--- src/rtl/spaceship_renderer_pkg.sv ---
// Shared constants and types for the ship sprite pixel pipeline.
// Latency: n/a (declarations only).
// Backpressure: n/a.
package spaceship_renderer_pkg;

    localparam int SPR_W    = 32;
    localparam int SPR_H    = 32;
    localparam int H_ACTIVE = 640;
    localparam int V_ACTIVE = 480;
    localparam int RGB_W    = 8;
    localparam int ANG_W    = 4;
    localparam int CRD_W    = 10;

    typedef struct packed {
        logic [RGB_W-1:0] r;
        logic [RGB_W-1:0] g;
        logic [RGB_W-1:0] b;
    } rgb_t;

    // Display enable plus active-low syncs travelling alongside the pixel.
    typedef struct packed {
        logic de;
        logic hsync;
        logic vsync;
    } tim_t;

    localparam tim_t TIM_IDLE = '{de: 1'b0, hsync: 1'b1, vsync: 1'b1};

endpackage

--- src/rtl/spaceship_renderer_sprite_hit.sv ---
// Bounds test of a scan position against a SPR_W x SPR_H sprite box; reusable for other sprites.
// Latency: combinational.
// Backpressure: none; pure function of its inputs.
module spaceship_renderer_sprite_hit
    import spaceship_renderer_pkg::*;
(
    input  logic [CRD_W-1:0] hcount,
    input  logic [CRD_W-1:0] vcount,
    input  logic [CRD_W-1:0] pos_x,
    input  logic [CRD_W-1:0] pos_y,
    input  logic             de,
    output logic             hit,
    output logic [CRD_W-1:0] dx,
    output logic [CRD_W-1:0] dy
);

    localparam logic [CRD_W:0] SPR_W_L = SPR_W[CRD_W:0];
    localparam logic [CRD_W:0] SPR_H_L = SPR_H[CRD_W:0];

    logic [CRD_W:0] dx_full;
    logic [CRD_W:0] dy_full;

    // Signed offset from the sprite corner; a set sign bit means left of / above the
    // sprite, so a ship near the right edge never wraps onto the start of the line.
    always_comb begin
        dx_full = {1'b0, hcount} - {1'b0, pos_x};
        dy_full = {1'b0, vcount} - {1'b0, pos_y};
        hit     = de
                  && !dx_full[CRD_W] && (dx_full < SPR_W_L)
                  && !dy_full[CRD_W] && (dy_full < SPR_H_L);
        dx      = dx_full[CRD_W-1:0];
        dy      = dy_full[CRD_W-1:0];
    end

endmodule

--- src/rtl/spaceship_renderer.sv ---
// Composites the player ship sprite over the background colour on the VGA pixel stream.
// Latency: 2 pix_en strobes from in_* to out_*; sprite ROM address valid 1 strobe after input.
// Backpressure: none; every register holds while pix_en is low.
module spaceship_renderer
    import spaceship_renderer_pkg::*;
(
    input  logic             clk,
    input  logic             rst_n,
    input  logic             pix_en,
    input  logic [CRD_W-1:0] in_hcount,
    input  logic [CRD_W-1:0] in_vcount,
    input  logic             in_de,
    input  logic             in_hsync,
    input  logic             in_vsync,
    input  logic [RGB_W-1:0] bg_r,
    input  logic [RGB_W-1:0] bg_g,
    input  logic [RGB_W-1:0] bg_b,
    input  logic [CRD_W-1:0] ship_x,
    input  logic [CRD_W-1:0] ship_y,
    input  logic [ANG_W-1:0] ship_angle,
    output logic [CRD_W-1:0] spr_x,
    output logic [CRD_W-1:0] spr_y,
    output logic [ANG_W-1:0] spr_angle,
    input  logic [RGB_W-1:0] spr_r,
    input  logic [RGB_W-1:0] spr_g,
    input  logic [RGB_W-1:0] spr_b,
    input  logic             spr_a,
    output logic [RGB_W-1:0] out_r,
    output logic [RGB_W-1:0] out_g,
    output logic [RGB_W-1:0] out_b,
    output logic             out_de,
    output logic             out_hsync,
    output logic             out_vsync,
    output logic             frame_tick
);

    logic [CRD_W-1:0] pos_x, pos_y;
    logic [ANG_W-1:0] ang;
    logic             load;
    logic [CRD_W-1:0] cur_x, cur_y;
    logic             hit0;
    logic [CRD_W-1:0] dx0, dy0;

    logic             hit1;
    rgb_t             bg1;
    tim_t             tim1;
    rgb_t             pix2_nxt;
    rgb_t             pix2;
    tim_t             tim2;

    // Load point is the first pixel strobe of vertical blank; the stage-1 lookup
    // on that same strobe already sees the new position.
    assign load  = pix_en && (in_hcount == '0) && (in_vcount == CRD_W'(V_ACTIVE));
    assign cur_x = load ? ship_x : pos_x;
    assign cur_y = load ? ship_y : pos_y;

    spaceship_renderer_sprite_hit u_hit (
        .hcount (in_hcount),
        .vcount (in_vcount),
        .pos_x  (cur_x),
        .pos_y  (cur_y),
        .de     (in_de),
        .hit    (hit0),
        .dx     (dx0),
        .dy     (dy0)
    );

    // Frame-latched ship position and heading so the sprite cannot tear mid-frame.
    always_ff @(posedge clk or negedge rst_n) begin
        if (!rst_n) begin
            pos_x <= '0;
            pos_y <= '0;
            ang   <= '0;
        end else if (load) begin
            pos_x <= ship_x;
            pos_y <= ship_y;
            ang   <= ship_angle;
        end
    end

    // Single-clk pulse marking the shadow register load.
    always_ff @(posedge clk or negedge rst_n) begin
        if (!rst_n) frame_tick <= 1'b0;
        else        frame_tick <= load;
    end

    assign spr_angle = ang;

    // Stage 1: sprite-local address to the ROM, background and timing carried along.
    always_ff @(posedge clk or negedge rst_n) begin
        if (!rst_n) begin
            hit1  <= 1'b0;
            spr_x <= '0;
            spr_y <= '0;
            bg1   <= '0;
            tim1  <= TIM_IDLE;
        end else if (pix_en) begin
            hit1  <= hit0;
            spr_x <= hit0 ? dx0 : '0;
            spr_y <= hit0 ? dy0 : '0;
            bg1   <= '{r: bg_r, g: bg_g, b: bg_b};
            tim1  <= '{de: in_de, hsync: in_hsync, vsync: in_vsync};
        end
    end

    // Blanking forces black; an opaque sprite texel covers the background.
    always_comb begin
        pix2_nxt = bg1;
        if (!tim1.de)          pix2_nxt = '0;
        else if (hit1 && spr_a) pix2_nxt = '{r: spr_r, g: spr_g, b: spr_b};
    end

    // Stage 2: composited pixel and timing, aligned for the DAC.
    always_ff @(posedge clk or negedge rst_n) begin
        if (!rst_n) begin
            pix2 <= '0;
            tim2 <= TIM_IDLE;
        end else if (pix_en) begin
            pix2 <= pix2_nxt;
            tim2 <= tim1;
        end
    end

    assign out_r     = pix2.r;
    assign out_g     = pix2.g;
    assign out_b     = pix2.b;
    assign out_de    = tim2.de;
    assign out_hsync = tim2.hsync;
    assign out_vsync = tim2.vsync;

endmodule

--- config.mk ---
export PLATFORM = asap7
export DESIGN_NAME = spaceship_renderer
export DESIGN_NICKNAME = d
export VERILOG_FILES = /design/src/rtl/spaceship_renderer_pkg.sv /design/src/rtl/spaceship_renderer_sprite_hit.sv /design/src/rtl/spaceship_renderer.sv
export SDC_FILE = /design/constraint.sdc
export NUM_CORES = 1
export LEC_CHECK = 0
export BUFFER_PORTS_ARGS = -buffer_cell BUFx2_ASAP7_75t_R
export CAP_MARGIN = 0
export CORE_ASPECT_RATIO = 1.5
export CORE_MARGIN = 1.2
export CORE_UTILIZATION = 40
export CORNER = WC
export CTS_BUF_LIST = BUFx8_ASAP7_75t_R
export DETAILED_ROUTE_END_ITERATION = 10
export HOLD_SLACK_MARGIN = 10.0
export PLACE_DENSITY = 0.68
export SYNTH_ARGS = -nofsm -noshare
export SYNTH_HDL_FRONTEND = slang
export SYNTH_SLANG_ARGS = --single-unit
--- constraint.sdc ---
# times in ps, capacitances in fF
create_clock -name clk -period 3250 [get_ports clk]
set_input_delay 650 -clock clk [delete_from_list [all_inputs] [get_ports clk]]
set_output_delay 650 -clock clk [all_outputs]
set_load 2 [all_outputs]
--- asap7_excerpts/config.mk ---
# Some lines of asap7/config.mk
# A value set with ?= is a default, which the design's own settings replace.
export DONT_USE_CELLS          = *x1p*_ASAP7* *xp*_ASAP7*
export DONT_USE_CELLS          += SDF* ICG*
export MIN_ROUTING_LAYER       ?= M2
export MIN_CLK_ROUTING_LAYER   ?= M4
export MAX_ROUTING_LAYER       ?= M7
--- asap7_excerpts/tech.lef ---
# Some lines of asap7/lef/asap7_tech_1x_201209.lef
LAYER M1
  TYPE ROUTING ;
  DIRECTION VERTICAL ;
  PITCH 0.036 ;
  WIDTH 0.018 ;
END M1
LAYER M2
  TYPE ROUTING ;
  DIRECTION HORIZONTAL ;
  WIDTH 0.018 ;
  PITCH 0.045 0.036 ;
END M2
LAYER M3
  TYPE ROUTING ;
  DIRECTION VERTICAL ;
  PITCH 0.036 ;
  WIDTH 0.018 ;
END M3
LAYER M4
  TYPE ROUTING ;
  DIRECTION HORIZONTAL ;
  PITCH 0.048 ;
  WIDTH 0.024 ;
END M4
LAYER M5
  TYPE ROUTING ;
  DIRECTION VERTICAL ;
  PITCH 0.048 ;
  WIDTH 0.024 ;
END M5
LAYER M6
  TYPE ROUTING ;
  DIRECTION HORIZONTAL ;
  PITCH 0.064 ;
  WIDTH 0.032 ;
END M6
LAYER M7
  TYPE ROUTING ;
  DIRECTION VERTICAL ;
  PITCH 0.064 ;
  WIDTH 0.032 ;
  TYPE ROUTING ;
  DIRECTION VERTICAL ;
END M7
# Some lines of asap7/lef/asap7sc7p5t_28_R_1x_220121a.lef
SITE asap7sc7p5t
  CLASS CORE ;
  SIZE 0.054 BY 0.270 ;
END asap7sc7p5t
--- asap7_excerpts/setRC.tcl ---
# Some lines of asap7/setRC.tcl
# Resistance in kohm and capacitance in fF, per um of wire. Final timing uses extracted values instead.
set_layer_rc -layer M2 -resistance 4.62311E-02 -capacitance 1.84542E-01
set_layer_rc -layer M3 -resistance 3.63251E-02 -capacitance 1.53955E-01
set_layer_rc -layer M4 -resistance 2.03083E-02 -capacitance 1.89434E-01
set_layer_rc -layer M5 -resistance 1.93005E-02 -capacitance 1.71593E-01
set_layer_rc -layer M6 -resistance 1.18619E-02 -capacitance 1.76146E-01
set_layer_rc -layer M7 -resistance 1.25311E-02 -capacitance 1.47030E-01
set_wire_rc -signal -resistance 3.23151E-02 -capacitance 1.73323E-01
set_wire_rc -clock -resistance 5.13971E-02 -capacitance 1.44549E-01
--- asap7_excerpts/cells.lib ---
/* Excerpt of the cell library that the flow read, with its values unchanged. It holds, for a
   selection of cell families, the type with the most instances after synthesis of run 1. It also
   covers part of the worst setup path after synthesis of run 1. Some of that path's arcs have their
   delay table, in full. Of an arc's conditions, only those that set its delay on the path are kept.
   The other tables are samples, cut to their first index points. Units and nominal conditions, the
   same in each file, are given once. Everything else is left out. */
/* asap7/lib/NLDM/asap7sc7p5t_AO_RVT_SS_nldm_211120.lib.gz */
library (asap7sc7p5t_AO_RVT_SS_nldm_211120) {
  delay_model : table_lookup;
  capacitive_load_unit (1,ff);
  leakage_power_unit : "1pW";
  time_unit : "1ps";
  voltage_unit : "1V";
  input_threshold_pct_fall : 50;
  input_threshold_pct_rise : 50;
  nom_temperature : 100;
  nom_voltage : 0.63;
  output_threshold_pct_fall : 50;
  output_threshold_pct_rise : 50;
  slew_lower_threshold_pct_fall : 10;
  slew_lower_threshold_pct_rise : 10;
  slew_upper_threshold_pct_fall : 90;
  slew_upper_threshold_pct_rise : 90;
  operating_conditions (PVT_0P63V_100C) {
    process : 1;
    temperature : 100;
    voltage : 0.63;
  }
  lu_table_template (delay_template_7x7_x1) {
    variable_1 : input_net_transition;
    variable_2 : total_output_net_capacitance;
  }
  cell (AO21x1_ASAP7_75t_R) {
    area : 0.08748;
    leakage_power () {
      value : 1595.57;
    }
    pin (Y) {
      direction : output;
      function : "(A1 * A2) + (B)";
      max_capacitance : 46.08;
    }
    pin (A1) {
      direction : input;
      capacitance : 0.514506;
      rise_capacitance : 0.514506;
      fall_capacitance : 0.50706;
    }
    pin (A2) {
      direction : input;
      capacitance : 0.528252;
      rise_capacitance : 0.528014;
      fall_capacitance : 0.528252;
    }
    pin (B) {
      direction : input;
      capacitance : 0.529141;
      rise_capacitance : 0.525341;
      fall_capacitance : 0.529141;
    }
  }
  cell (AOI21x1_ASAP7_75t_R) {
    area : 0.11664;
    pin (Y) {
      direction : output;
      function : "(!A1 * !B) + (!A2 * !B)";
      max_capacitance : 23.04;
      timing () {
        related_pin : "B";
        timing_sense : negative_unate;
        timing_type : combinational;
        when : "(A1 * !A2)";
        cell_fall (delay_template_7x7_x1) {
          index_1 ("5, 10, 20, 40, 80, 160, 320");
          index_2 ("0.36, 0.72, 1.44, 2.88, 5.76, 11.52, 23.04");
          values ( \
            "7.54271, 8.94355, 11.7421, 17.096, 27.7262, 48.7609, 90.5385", \
            "9.34375, 10.7954, 13.5252, 18.9195, 29.5741, 50.6164, 92.3416", \
            "12.3471, 14.2213, 17.3243, 22.6154, 33.2502, 54.3644, 96.0555", \
            "16.5252, 19.1656, 23.3249, 30.1635, 41.1507, 62.0488, 103.577", \
            "22.3744, 25.931, 31.9735, 41.4654, 55.6346, 77.4629, 118.696", \
            "30.7902, 35.6054, 43.9406, 56.9606, 76.8699, 106.009, 150.045", \
            "42.9402, 49.5255, 60.7004, 78.4038, 106.171, 147.247, 206.729" \
          );
        }
      }
    }
    pin (A1) {
      direction : input;
      capacitance : 1.02945;
      rise_capacitance : 1.02081;
      fall_capacitance : 1.02945;
    }
    pin (A2) {
      direction : input;
      capacitance : 0.885352;
      rise_capacitance : 0.885352;
      fall_capacitance : 0.883103;
    }
    pin (B) {
      direction : input;
      capacitance : 1.06635;
      rise_capacitance : 1.06635;
      fall_capacitance : 1.06424;
    }
  }
}
/* asap7/lib/NLDM/asap7sc7p5t_INVBUF_RVT_SS_nldm_220122.lib.gz */
library (asap7sc7p5t_INVBUF_RVT_SS_nldm_211120) {
  cell (BUFx2_ASAP7_75t_R) {
    area : 0.0729;
    leakage_power () {
      value : 1885.9;
    }
    pin (Y) {
      direction : output;
      function : "A";
      max_capacitance : 92.16;
    }
    pin (A) {
      direction : input;
      capacitance : 0.5065;
      rise_capacitance : 0.5065;
      fall_capacitance : 0.506375;
    }
  }
  cell (INVx1_ASAP7_75t_R) {
    area : 0.04374;
    leakage_power () {
      value : 707.158;
    }
    pin (Y) {
      direction : output;
      function : "!A";
      max_capacitance : 46.08;
    }
    pin (A) {
      direction : input;
      capacitance : 0.578766;
      rise_capacitance : 0.578766;
      fall_capacitance : 0.578112;
    }
  }
}
/* asap7/lib/NLDM/asap7sc7p5t_OA_RVT_SS_nldm_211120.lib.gz */
library (asap7sc7p5t_OA_RVT_SS_nldm_211120) {
  lu_table_template (delay_template_7x7_x1) {
    variable_1 : input_net_transition;
    variable_2 : total_output_net_capacitance;
  }
  cell (OAI22x1_ASAP7_75t_R) {
    area : 0.1458;
    pin (Y) {
      direction : output;
      function : "(!A1 * !A2) + (!B1 * !B2)";
      max_capacitance : 46.08;
      timing () {
        related_pin : "B2";
        timing_sense : negative_unate;
        timing_type : combinational;
        when : "(A1 * A2 * !B1)";
        cell_rise (delay_template_7x7_x1) {
          index_1 ("5, 10, 20, 40, 80, 160, 320");
          index_2 ("0.72, 1.44, 2.88, 5.76, 11.52, 23.04, 46.08");
          values ( \
            "17.6772, 22.3749, 31.5162, 49.8177, 86.336, 159.267, 305.025", \
            "18.9897, 23.6786, 32.9529, 51.2652, 87.7583, 160.708, 306.467", \
            "21.9911, 26.6105, 35.9896, 54.3224, 90.6809, 163.766, 309.42", \
            "27.8868, 33.1101, 42.398, 60.7225, 97.0654, 169.92, 315.593", \
            "35.8354, 42.7211, 54.273, 73.6625, 110.118, 182.87, 327.724", \
            "46.125, 55.226, 70.5963, 96.1358, 136.715, 209.265, 354.239", \
            "60.4224, 72.1848, 92.2308, 125.768, 178.752, 261.712, 406.584" \
          );
        }
      }
    }
    pin (A1) {
      direction : input;
      capacitance : 0.986373;
      rise_capacitance : 0.978498;
      fall_capacitance : 0.986373;
    }
    pin (A2) {
      direction : input;
      capacitance : 1.12479;
      rise_capacitance : 1.12479;
      fall_capacitance : 1.12278;
    }
    pin (B1) {
      direction : input;
      capacitance : 0.900174;
      rise_capacitance : 0.900174;
      fall_capacitance : 0.897666;
    }
    pin (B2) {
      direction : input;
      capacitance : 1.03847;
      rise_capacitance : 1.03847;
      fall_capacitance : 1.02743;
    }
  }
}
/* asap7/lib/NLDM/asap7sc7p5t_SEQ_RVT_SS_nldm_220123.lib */
library (asap7sc7p5t_SEQ_RVT_SS_nldm_220123) {
  power_lut_template (passive_power_template_7x1) {
    variable_1 : input_transition_time;
  }
  cell (DFFASRHQNx1_ASAP7_75t_R) {
    area : 0.37908;
    leakage_power () {
      value : 4004.39;
    }
    pin (QN) {
      direction : output;
      function : "IQN";
      max_capacitance : 46.08;
    }
    pin (CLK) {
      direction : input;
      capacitance : 0.433982;
      rise_capacitance : 0.433982;
      fall_capacitance : 0.433396;
      internal_power () {
        when : "(!D * !RESETN * !SETN * !QN)";
        rise_power (passive_power_template_7x1) {
          index_1 ("5, 10, 20");
          values ( \
            "0.212268, 0.210696, 0.208206" \
          );
        }
      }
    }
    pin (D) {
      direction : input;
      capacitance : 0.527811;
      rise_capacitance : 0.527811;
      fall_capacitance : 0.521693;
    }
    pin (RESETN) {
      direction : input;
      capacitance : 0.704025;
      rise_capacitance : 0.704025;
      fall_capacitance : 0.701066;
    }
    pin (SETN) {
      direction : input;
      capacitance : 1.02641;
      rise_capacitance : 1.02641;
      fall_capacitance : 1.0259;
    }
    ff (IQN,IQNN) {
      clear : "!SETN";
      clocked_on : "CLK";
      next_state : "!D";
      preset : "!RESETN";
    }
  }
}
/* asap7/lib/NLDM/asap7sc7p5t_SIMPLE_RVT_SS_nldm_211120.lib.gz */
library (asap7sc7p5t_SIMPLE_RVT_SS_nldm_211120) {
  power_lut_template (power_template_7x7_x1) {
    variable_1 : input_transition_time;
    variable_2 : total_output_net_capacitance;
  }
  cell (NOR2x1_ASAP7_75t_R) {
    area : 0.08748;
    leakage_power () {
      value : 1352.53;
    }
    pin (Y) {
      direction : output;
      function : "(!A * !B)";
      max_capacitance : 46.08;
      internal_power () {
        related_pin : "B";
        rise_power (power_template_7x7_x1) {
          index_1 ("5, 10, 20");
          index_2 ("0.72, 1.44");
          values ( \
            "0.179063, 0.181669", \
            "0.174262, 0.177388", \
            "0.170389, 0.172932" \
          );
        }
      }
    }
    pin (A) {
      direction : input;
      capacitance : 0.940205;
      rise_capacitance : 0.913092;
      fall_capacitance : 0.940205;
    }
    pin (B) {
      direction : input;
      capacitance : 0.955654;
      rise_capacitance : 0.955654;
      fall_capacitance : 0.953931;
    }
  }
}
* The excerpt's cells in the synthesized netlist of run 1 *
instances and area
  cell                           count  total area (um^2)
  DFFASRHQNx1                    90     34.117
  INVx1                          73     3.193
  NOR2x1                         71     6.211
  AO21x1                         69     6.036
  BUFx2                          38     2.770
  OAI22x1                        34     4.957
  AOI21x1                        5      0.583
  types not in the excerpt (32)  195    22.628
  total                          575    80.496

* Worst setup path after synthesis of run 1, arc by arc *
OpenSTA, ideal clock, no wires.

launch
  kind = in2reg
  input arrival = 650.0 ps

arc by arc
  cell     pins    edges       input slew (ps)  load capacitance (fF)  arc delay (ps)
  BUFx2    A->Y    rise->rise  0.0              2.52                   26.5
  INVx1    A->Y    rise->fall  24.0             2.32                   23.0
  OR5x1    C->Y    fall->fall  28.0             3.69                   94.8
  OR4x1    A->Y    fall->fall  56.7             2.24                   73.4
  BUFx6f   A->Y    fall->fall  38.3             8.13                   40.8
  BUFx3    A->Y    fall->fall  21.4             6.93                   41.6
  BUFx2    A->Y    fall->fall  30.2             7.29                   52.9
  BUFx2    A->Y    fall->fall  42.9             6.36                   54.9
  OA21x2   A2->Y   fall->fall  38.7             2.36                   49.4
  FAx1     B->CON  fall->rise  22.6             3.97                   78.4
  NOR2x1   A->Y    rise->fall  141.7            1.34                   49.5
  OA31x2   B1->Y   fall->fall  49.8             1.06                   55.1
  AOI21x1  B->Y    fall->rise  19.1             0.43                   17.3
  AO221x1  A1->Y   rise->rise  24.4             1.43                   49.5
  AO221x1  B1->Y   rise->rise  30.9             0.51                   39.9
  OA21x2   A1->Y   rise->rise  18.6             1.97                   36.8
  OA211x2  A1->Y   rise->rise  22.7             1.07                   41.4
  AOI21x1  B->Y    rise->fall  20.0             0.43                   12.7
  OR5x1    B->Y    fall->fall  15.0             0.81                   66.0
  AO211x2  C->Y    fall->fall  27.1             2.15                   42.7
  BUFx6f   A->Y    fall->fall  20.3             9.51                   36.0
  OAI22x1  B2->Y   fall->rise  23.2             0.53                   21.7

end of the path
  arrival time = 1654.4 ps
  required time = 3209.4 ps
  setup slack = 1555.0 ps

==> results of run 1 <==
-- cell type report --
cell class | instances | area share [%]
multi-input combinational | 367 | 40.7
sequential | 90 | 35.0
timing repair buffer | 144 | 10.9
tie | 100 | 4.48
tap | 126 | 3.77
inverter | 73 | 3.27
clock buffer | 9 | 1.61
clock inverter | 6 | 0.359
-- worst max-delay path: cells and delay by family --
family | cells | cell delay [ps]
buffers and inverters | 3 | 254
adders and majority gates | 1 | 87
AOI/OAI and AO/OA | 10 | 453
and+or+nand+nor | 4 | 294
-- power groups by stage --
| stage | Sequential, uW | Combinational [uW] | Clock [uW] |
|---|---|---|---|
| detailed placement | 22.3 | 11.6 | 0 |
| finish | 21.8 | 11.6 | 16.6 |
| global route | 21.9 | 12.3 | 17.9 |
| CTS | 21.8 | 11.7 | 17.1 |
| floorplan | 22.1 | 7.87 | 0 |
| global placement | 22.2 | 11.6 | 0 |
-- Yosys cell counts, types with 9 or more instances --
library cell,n,share of area [%]
DFFASRHQNx1,90,42
OAI21x1,9,1.3
OR3x1,18,2.0
OR2x2,13,1.4
AO21x1,69,7.5
OA21x2,14,1.8
BUFx2,38,3.4
NAND2x1,18,2.0
MAJx2,12,2.0
OAI22x1,34,6.2
INVx1,73,4.0
NOR2x1,71,7.7
AND2x2,24,2.6
AND3x1,10,1.1
XNOR2x2,20,4.0
-- worst max path at each step --
stage	start	to	slack [ps]	cells past startpoint
floorplan	pix_en	spr_x[1]	1555	22
global placement	pix_en	spr_x[4]	1465	18
detailed placement	pix_en	spr_x[4]	1450	18
CTS	pix_en	spr_x[4]	1529	18
global route	pix_en	spr_x[1]	1488	18
finish	pix_en	spr_x[4]	1529	18
-- state kept, by name, summed over array words and instances (netlist names), 4 cells and up --
signal,flops
spr_y,5
out_b,8
spr_x,5
spr_angle,4
bg1,24
pos_y,10
out_r,8
pos_x,10
out_g,8
-- cell families (layout without fill, tap and decap cells) --
logic type	count (synthesis)	in the layout	synth area share, %
flops	90	90	42.4
compound gates	155	155	22.2
buf+inv	116	232	8.21
other cells	2	100	0.109
simple gates	171	171	19.2
fa+ha+maj	14	14	2.46
xor+xnor	27	27	5.45
-- per-layer routing --
layer  track usage, %  up-vias
M5               3.54        0
M2               16.5     3124
M4               2.51       75
M1                  -     2219
M7                  0        -
M6                  0        0
M3               15.0      304
-- per-stage QoR --
stage	std cells	instance area [um2]	hold WS, ps	worst slack (ps)
after global placement	900	95.6	80.7	1465
after floorplan	673	84.8	78.1	1555
final	915	97.6	82.0	1529
after detailed placement	900	95.6	82.4	1450
after global routing	915	97.6	84.5	1488
after CTS	915	97.6	82.3	1529
-- layout by cell type (no fill, tap or decap), drive strengths merged --
cell type    n
AND2        24
AND3        10
AND4         1
AND5         2
AO21        69
AO211        1
AO22         3
AO221        7
AO31         1
AO32         1
AOI21        5
AOI22        1
BUF        153
DFFASRHQN   90
FA           2
INV         79
MAJ         12
NAND2       18
NOR2        71
NOR3         3
OA21        14
OA211        5
OA221        1
OA222        1
OA31         3
OAI21        9
OAI22       34
OR2         13
OR3         18
OR4          7
OR5          4
TIEHI       90
TIELO       10
XNOR2       24
XOR2         3
==> results.json, run 1 <==
{
  "run_status": "finished, final reports clean",
  "route.m3.wl_um": 813,
  "avgRoutedWirePerCell_um": 1.86,
  "finalPower_uw": 50.0,
  "clockBufferDepth": 2,
  "syn-cell-area_um2": 80.5,
  "layout-drive-gt1-share_pct": 32.1,
  "route.detailed.drc": 0,
  "syn_inst": 575,
  "syn_area_per_cell_um2": 0.140,
  "hold_violations": 0,
  "die_h_um": 19.8,
  "crit_required_ps": 3290,
  "post-cts-setup-buffers": 0,
  "place_congestion": 0.518,
  "reg2reg_to": "spr_x[4]",
  "nets": 886,
  "yosys_warnings": 1,
  "synthArstFlopShare_pct": 100,
  "grt.total_usage_pct": 7.63,
  "worst_pin_slew_ps": 251,
  "cts_tree": "done",
  "setup_viol": 0,
  "hp-class": "register to register",
  "io_pins": 151,
  "arrival_ps": 1760,
  "seqPwrFrac_pct": 43.6,
  "via_per_inst": 6.25,
  "cts_resized": 0,
  "final_util_pct": 49.9,
  "core_area_um2": 196,
  "rsz0062_at_grt": "no",
  "nFillCells": 1106,
  "port_buffers": 140,
  "p_leak_uw": 0.993,
  "whs_path_depth": 1,
  "ant_nets": 0,
  "start_kind": "input pin",
  "crit_type": "input pin to register",
  "worstSkewPairLatency_ps": 79,
  "num_rows": 63,
  "clock_power_share_pct": 33.3,
  "cp_max_fo": 55,
  "p_int_uw": 33.4,
  "drtIter0Drc": 133,
  "drv_cap": 0,
  "cts.sinks": 90,
  "ys_ff_latch": 90,
  "clk_pin_slew_ps": 25,
  "hold_buffers": 0,
  "die-area_um2": 276,
  "r2r_cells": 14,
  "ys_types": 39,
  "ir_worst_vdd_v": 0.000237,
  "drtPass1Iterations": 4,
  "regArea_um2": 34.1,
  "multi_input_area_um2": 39.7,
  "fin_skew_ps": 4.70,
  "fin_crit_ps": 1721,
  "max_stage_delay_ps": 105,
  "combPwrFrac_pct": 23.2,
  "max_freq_mhz": 581,
  "m2Wirelength_um": 627,
  "cellPowerDensity_nw_per_um2": 513,
  "cts_root_buf": "BUFx8",
  "crit_path_cell_trace": "BUFx5, INVx1, OR5x1, OR4x1, BUFx3, OA21x2, FAx1, NOR2x1, OA31x2, AOI21x1, AO221x1, AO221x1, OA21x2, OA211x2, AOI21x1, OR5x1, AO211x2, OAI22x1",
  "initial_core_util_pct": 41.1,
  "endpoint_kind": "register",
  "crit_path_top_delay_cell": "OR5x1",
  "die_w_um": 14.0,
  "synth_ff_type": "DFFASRHQNx1",
  "areaGrowthSynthToFinish_pct": 21.2,
  "relSlewSlack_pct": 21.6,
  "grt_pass1_wl_mm": 2.69,
  "rr_startpoint": "pos_y[0]",
  "swShare_pct": 31.2,
  "cts.htree.levels": 3,
  "setup_tns_ps": 0,
  "top_layer": "M5",
  "finalMaxSlewViolations": 0,
  "grt_pass1_vias": 5433,
  "hp-start": "out_b[5]",
  "wl_mm": 1.71,
  "overflow": 0,
  "dp_hpwl_mm": 1.33,
  "vias": 5722,
  "antenna_cells": 0,
  "grt_max_degree": 58,
  "cts_buffers": 9,
  "p_sw_uw": 15.6,
  "seq_area_frac_synth_pct": 42.4,
  "min_to": "out_b[5]",
  "m4WireLength_um": 154,
  "finalCritPeriodShare_pct": 52.9,
  "reg2reg_slack_ps": 2463
}
No activity file was read; power rests on OpenSTA's default activity.
==> run 2: changes to the inputs <==
==> constraint.sdc (replaced) <==
# times in ps, capacitances in fF
create_clock -name clk -period 1620 [get_ports clk]
set_input_delay 324 -clock clk [delete_from_list [all_inputs] [get_ports clk]]
set_output_delay 324 -clock clk [all_outputs]
set_load 2 [all_outputs]
==> run 2 against run 1 <==
Flip-flop and latch count stayed put. Clock skew down 0.21 ps. Die area did not move. Worst hold slack worse by 1.0 ps.
==> results.json, run 2 (synthesis gave the netlist of run 1 again) <==
{
  "crit_required_ps": 1659,
  "wl_mm": 1.71,
  "ant_nets": 0,
  "grt_max_degree": 62,
  "drv_cap": 0,
  "layout-drive-gt1-share_pct": 32.5,
  "port_buffers": 140,
  "ir_worst_vdd_v": 0.000424,
  "drtIter0Drc": 103,
  "finalCritPeriodShare_pct": 84.1,
  "cts.htree.levels": 3,
  "max_stage_delay_ps": 105,
  "cp_max_fo": 54,
  "max_freq_mhz": 734,
  "run_status": "finished, final reports clean",
  "worst-path-buf-inv": 3,
  "clock_power_share_pct": 36.9,
  "cts_buffers": 9,
  "avgRoutedWirePerCell_um": 1.87,
  "min_to": "out_b[0]",
  "overflow": 0,
  "crit_family": "simple AND/OR/NAND/NOR gates",
  "route.m3.wl_um": 813,
  "cellPowerDensity_nw_per_um2": 1070,
  "crit_path_top_delay_cell": "OR5x1",
  "reg_top3": "bg1 x24, pos_x x10, pos_y x10",
  "dp_hpwl_mm": 1.32,
  "swShare_pct": 30.3,
  "grt.total_usage_pct": 7.55,
  "p_int_uw": 71.9,
  "endpoint_kind": "register",
  "io_pins": 151,
  "cts.sinks": 90,
  "crit_type": "input pin to register",
  "largest_reg_flops": 24,
  "clk_pin_slew_ps": 26,
  "finalMaxSlewViolations": 0,
  "hp-class": "register to register",
  "seqPwrFrac_pct": 41.6,
  "setup_tns_ps": 0,
  "grt_pass1_vias": 5502,
  "reg2reg_slack_ps": 839,
  "cts_resized": 0,
  "via_per_inst": 6.26,
  "drtPass1Iterations": 4,
  "grt_pass1_wl_mm": 2.68,
  "p_sw_uw": 31.7,
  "place_congestion": 0.520,
  "hp-start": "out_b[0]",
  "clockBufferDepth": 2,
  "cts_tree": "done",
  "crit_path_cell_trace": "BUFx5, INVx1, OR5x1, OR4x1, INVx1, NAND2x1, OAI21x1, FAx1, NOR2x1, OA31x2, AOI21x1, AO221x1, AO221x1, OA21x2, OR2x2, XNOR2x1, OR5x1, AO211x2, OAI22x1",
  "top_register": "bg1",
  "cts_root_buf": "BUFx8",
  "layout_common_cells": "140 x BUFx2, 90 x DFFASRHQNx1, 90 x TIEHIx1, 74 x INVx1, 71 x NOR2x1",
  "p_leak_uw": 1.00,
  "areaGrowthSynthToFinish_pct": 21.8,
  "relSlewSlack_pct": 20.7,
  "fin_skew_ps": 4.50,
  "post-cts-setup-buffers": 0,
  "route.detailed.drc": 0,
  "num_rows": 63,
  "nets": 886,
  "hold_buffers": 0,
  "initial_core_util_pct": 41.1,
  "hold_violations": 0,
  "rr_startpoint": "pos_y[0]",
  "antenna_cells": 0,
  "vias": 5730,
  "r2r_cells": 14,
  "die-area_um2": 276,
  "top_layer": "M5",
  "combPwrFrac_pct": 21.5,
  "fin_crit_ps": 1362,
  "worstSkewPairLatency_ps": 79,
  "worst_pin_slew_ps": 254,
  "setup_viol": 0,
  "rsz0062_at_grt": "no",
  "final_util_pct": 50.1,
  "die_h_um": 19.8,
  "arrival_ps": 1401,
  "m2Wirelength_um": 640,
  "final_common_cell": "BUFx2",
  "die_w_um": 14.0,
  "m4WireLength_um": 156,
  "start_kind": "input pin",
  "whs_path_depth": 1,
  "reg2reg_to": "spr_x[4]",
  "core_area_um2": 196
}
-- run 2: how the worst max path moves through the flow --
stage	startpoint	endpoint	cells past startpoint	slack, ps
after floorplan	pix_en	spr_x[1]	22	251
after global placement	pix_en	spr_x[4]	19	198
after detailed placement	pix_en	spr_x[4]	19	182
after CTS	pix_en	spr_x[4]	19	265
after global routing	pix_en	spr_x[4]	19	227
final	pix_en	spr_x[4]	19	258
-- run 2: layer usage --
layer / GRT usage, % / up-vias
M1: - / 2221
M2: 16.4 / 3107
M3: 14.9 / 333
M4: 2.64 / 69
M5: 3.19 / 0
M6: 0 / 0
M7: 0 / -
-- run 2: power groups by stage --
stage	logic, uW	clock network [uW]	registers, uW
floorplan	15.1	0	44.2
global placement	22.5	0	44.4
detailed placement	22.5	0	44.4
CTS	22.6	39.4	43.5
global route	23.8	41.0	43.7
finish	22.5	38.6	43.5
-- run 2: worst reg2reg max path: stages (launching register included) --
cell and delay (ps):
DFFASRHQNx1 98, OR2x2 52, OAI21x1 25, FAx1 71
NOR2x1 38, OA31x2 50, AOI21x1 14, AO221x1 56
AO221x1 48, OA21x2 43, OR2x2 40, XNOR2x1 29
OR5x1 73, AO211x2 69, OAI22x1 37
-- run 2: through the flow --
stage / instances / setup slack [ps] / total power (uW) / hold WS, ps / area [um2]
finish: 916 / 258 / 105 / 81.0 / 98.1
global route: 916 / 227 / 108 / 83.6 / 98.1
CTS: 916 / 265 / 106 / 82.0 / 98.1
detailed placement: 900 / 182 / 67.0 / 82.1 / 95.6
global placement: 900 / 198 / 66.9 / 81.2 / 95.6
floorplan: 673 / 251 / 59.3 / 78.1 / 84.8
-- run 2: final cells by class --
type / count / area (um2)
Tap cell: 126 / 3.67
Fill cell: 1078 / 97.6
Sequential cell: 90 / 34.1
Tie cell: 100 / 4.37
Timing Repair Buffer: 144 / 10.6
Multi-Input combinational cell: 367 / 39.7
Clock inverter: 4 / 0.306
Clock buffer: 12 / 2.10
Inverter: 73 / 3.19
==> run 3: changes to the inputs <==
==> constraint.sdc (replaced) <==
# times in ps, capacitances in fF
create_clock -name clk -period 1430 [get_ports clk]
set_input_delay 286 -clock clk [delete_from_list [all_inputs] [get_ports clk]]
set_output_delay 286 -clock clk [all_outputs]
set_load 2 [all_outputs]
==> run 3 against run 2 <==
Critical path depth unchanged. Flip-flop and latch count unchanged. Combinational power increased by 13%. Utilization decreased by 0.089 points. Die area unchanged. Setup slack got worse by 51 ps. Cell count increased by 0.33%. Clock-buffer cell count decreased by 3. Wire length increased by 0.29%. Clock skew increased by 0.67 ps. Critical endpoint unchanged. Largest power group unchanged. Highest routed layer unchanged.
==> results.json, run 3 (synthesis gave the netlist of run 1 again) <==
{
  "place_congestion": 0.526,
  "grt_max_degree": 58,
  "p_leak_uw": 0.999,
  "crit_path_cell_trace": "BUFx5, INVx1, OR5x1, OR4x1, INVx1, NAND2x1, OAI21x1, FAx1, NOR2x1, OA31x2, AOI21x1, AO221x1, AO221x1, OA21x2, OR2x2, XNOR2x1, OR5x1, AO211x2, OAI22x1",
  "setup_viol": 0,
  "core_area_um2": 196,
  "fin_crit_ps": 1223,
  "cellPowerDensity_nw_per_um2": 1160,
  "reg2reg_to": "spr_y[1]",
  "io_pins": 151,
  "cts.htree.levels": 3,
  "die-area_um2": 276,
  "setup_tns_ps": 0,
  "stdcell_area_um2": 97.9,
  "cp-endpoint": "spr_x[4]",
  "m2Wirelength_um": 638,
  "nets": 889,
  "largest_reg_flops": 24,
  "via_per_inst": 6.20,
  "rsz0062_at_grt": "no",
  "initial_core_util_pct": 41.1,
  "top_register": "bg1",
  "grt_pass1_wl_mm": 2.73,
  "worstSkewPairLatency_ps": 79,
  "grt.total_usage_pct": 7.69,
  "cts_root_buf": "BUFx8",
  "final_common_cell": "BUFx2",
  "clockBufferDepth": 2,
  "crit_type": "input pin to register",
  "dpl_cell_area_um2": 95.8,
  "hold_buffers": 0,
  "finalMaxSlewViolations": 0,
  "fin_skew_ps": 5.17,
  "drtIter0Drc": 119,
  "r2r_cells": 14,
  "cp-startpoint": "pix_en",
  "worst_pin_slew_ps": 253,
  "start_kind": "input pin",
  "max_stage_delay_ps": 103,
  "route.detailed.drc": 0,
  "layout-drive-gt1-share_pct": 32.7,
  "drv_cap": 0,
  "drtPass1Iterations": 4,
  "hp-class": "register to register",
  "nFillCells": 1103,
  "final_util_pct": 50.0,
  "cts_tree": "done",
  "die_h_um": 19.8,
  "overflow": 0,
  "cp_max_fo": 30,
  "vias": 5700,
  "cts.sinks": 90,
  "dp_hpwl_mm": 1.35,
  "clk_pin_slew_ps": 26,
  "run_status": "finished, final reports clean",
  "crit_required_ps": 1472,
  "reg2reg_slack_ps": 653,
  "relSlewSlack_pct": 20.9,
  "crit_path_top_delay_cell": "OR5x1",
  "wl_mm": 1.72,
  "layout_common_cells": "144 x BUFx2, 90 x DFFASRHQNx1, 90 x TIEHIx1, 75 x INVx1, 71 x NOR2x1",
  "finalCritPeriodShare_pct": 85.5,
  "num_rows": 63,
  "rr_startpoint": "pos_y[0]",
  "die_w_um": 14.0,
  "cts_buffers": 9,
  "grt_pass1_vias": 5523,
  "cts_resized": 0,
  "avgRoutedWirePerCell_um": 1.87,
  "antenna_cells": 0,
  "max_freq_mhz": 818,
  "endpoint_kind": "register",
  "arrival_ps": 1265,
  "hold_violations": 0,
  "post-cts-setup-buffers": 0,
  "ant_nets": 0,
  "m4WireLength_um": 147,
  "reg_top3": "bg1 x24, pos_x x10, pos_y x10",
  "port_buffers": 140,
  "ir_worst_vdd_v": 0.000483,
  "route.m3.wl_um": 840,
  "areaGrowthSynthToFinish_pct": 21.6
}
-- run 3: worst max-delay path: cells and delay by family --
| family | cells | cell delay [ps] |
|---|---|---|
| AND/OR/NAND/NOR | 6 | 370 |
| AO/OA/AOI/OAI | 8 | 333 |
| buffers and inverters | 3 | 168 |
| adder cells (fa/ha/maj) | 1 | 66 |
| XOR/XNOR | 1 | 30 |
-- run 3: layout make-up --
cell class                 count  area [um2]  area share, %
multi-input combinational    367        39.7           40.5
timing repair buffer         147        10.8           11.0
sequential                    90        34.1           34.9
tap                          126        3.67           3.75
clock buffer                   9        1.57           1.61
tie                          100        4.37           4.47
clock inverter                 7       0.452          0.462
inverter                      73        3.19           3.26
-- run 3: how the worst min path moves through the flow --
stage / cells past startpoint / endpoint / slack (ps) / start
floorplan: 1 / out_b[0] / 78 / out_b[0]
global placement: 1 / out_r[6] / 82 / out_r[6]
detailed placement: 1 / out_r[1] / 82 / out_r[1]
CTS: 1 / out_b[5] / 82 / out_b[5]
global route: 1 / out_r[5] / 84 / out_r[5]
finish: 1 / out_b[5] / 82 / out_b[5]
-- run 3: stage by stage --
step / hold WS (ps) / std cells / setup WS, ps / total power, uW
floorplan: 78.1 / 673 / 99.0 / 67.1
global placement: 81.8 / 903 / 140 / 75.6
detailed placement: 82.2 / 903 / 126 / 75.8
CTS: 82.0 / 919 / 211 / 114
global route: 84.5 / 919 / 176 / 118
finish: 81.8 / 919 / 207 / 113
-- run 3: power breakdown --
part	leakage (uW)	switching (uW)	internal (uW)
logic	0.752	13.1	11.5
registers	0.211	2.28	46.8
clock network	0.0357	20.5	18.0
-- run 3: layer usage --
metal	vias to the layer above	track usage (%)	share of wire (%)
M1	2226	-	-
M4	69	2.51	8.6
M7	-	0	0
M3	299	15.9	49
M5	0	3.03	5.2
M2	3106	16.1	37
M6	0	0	0
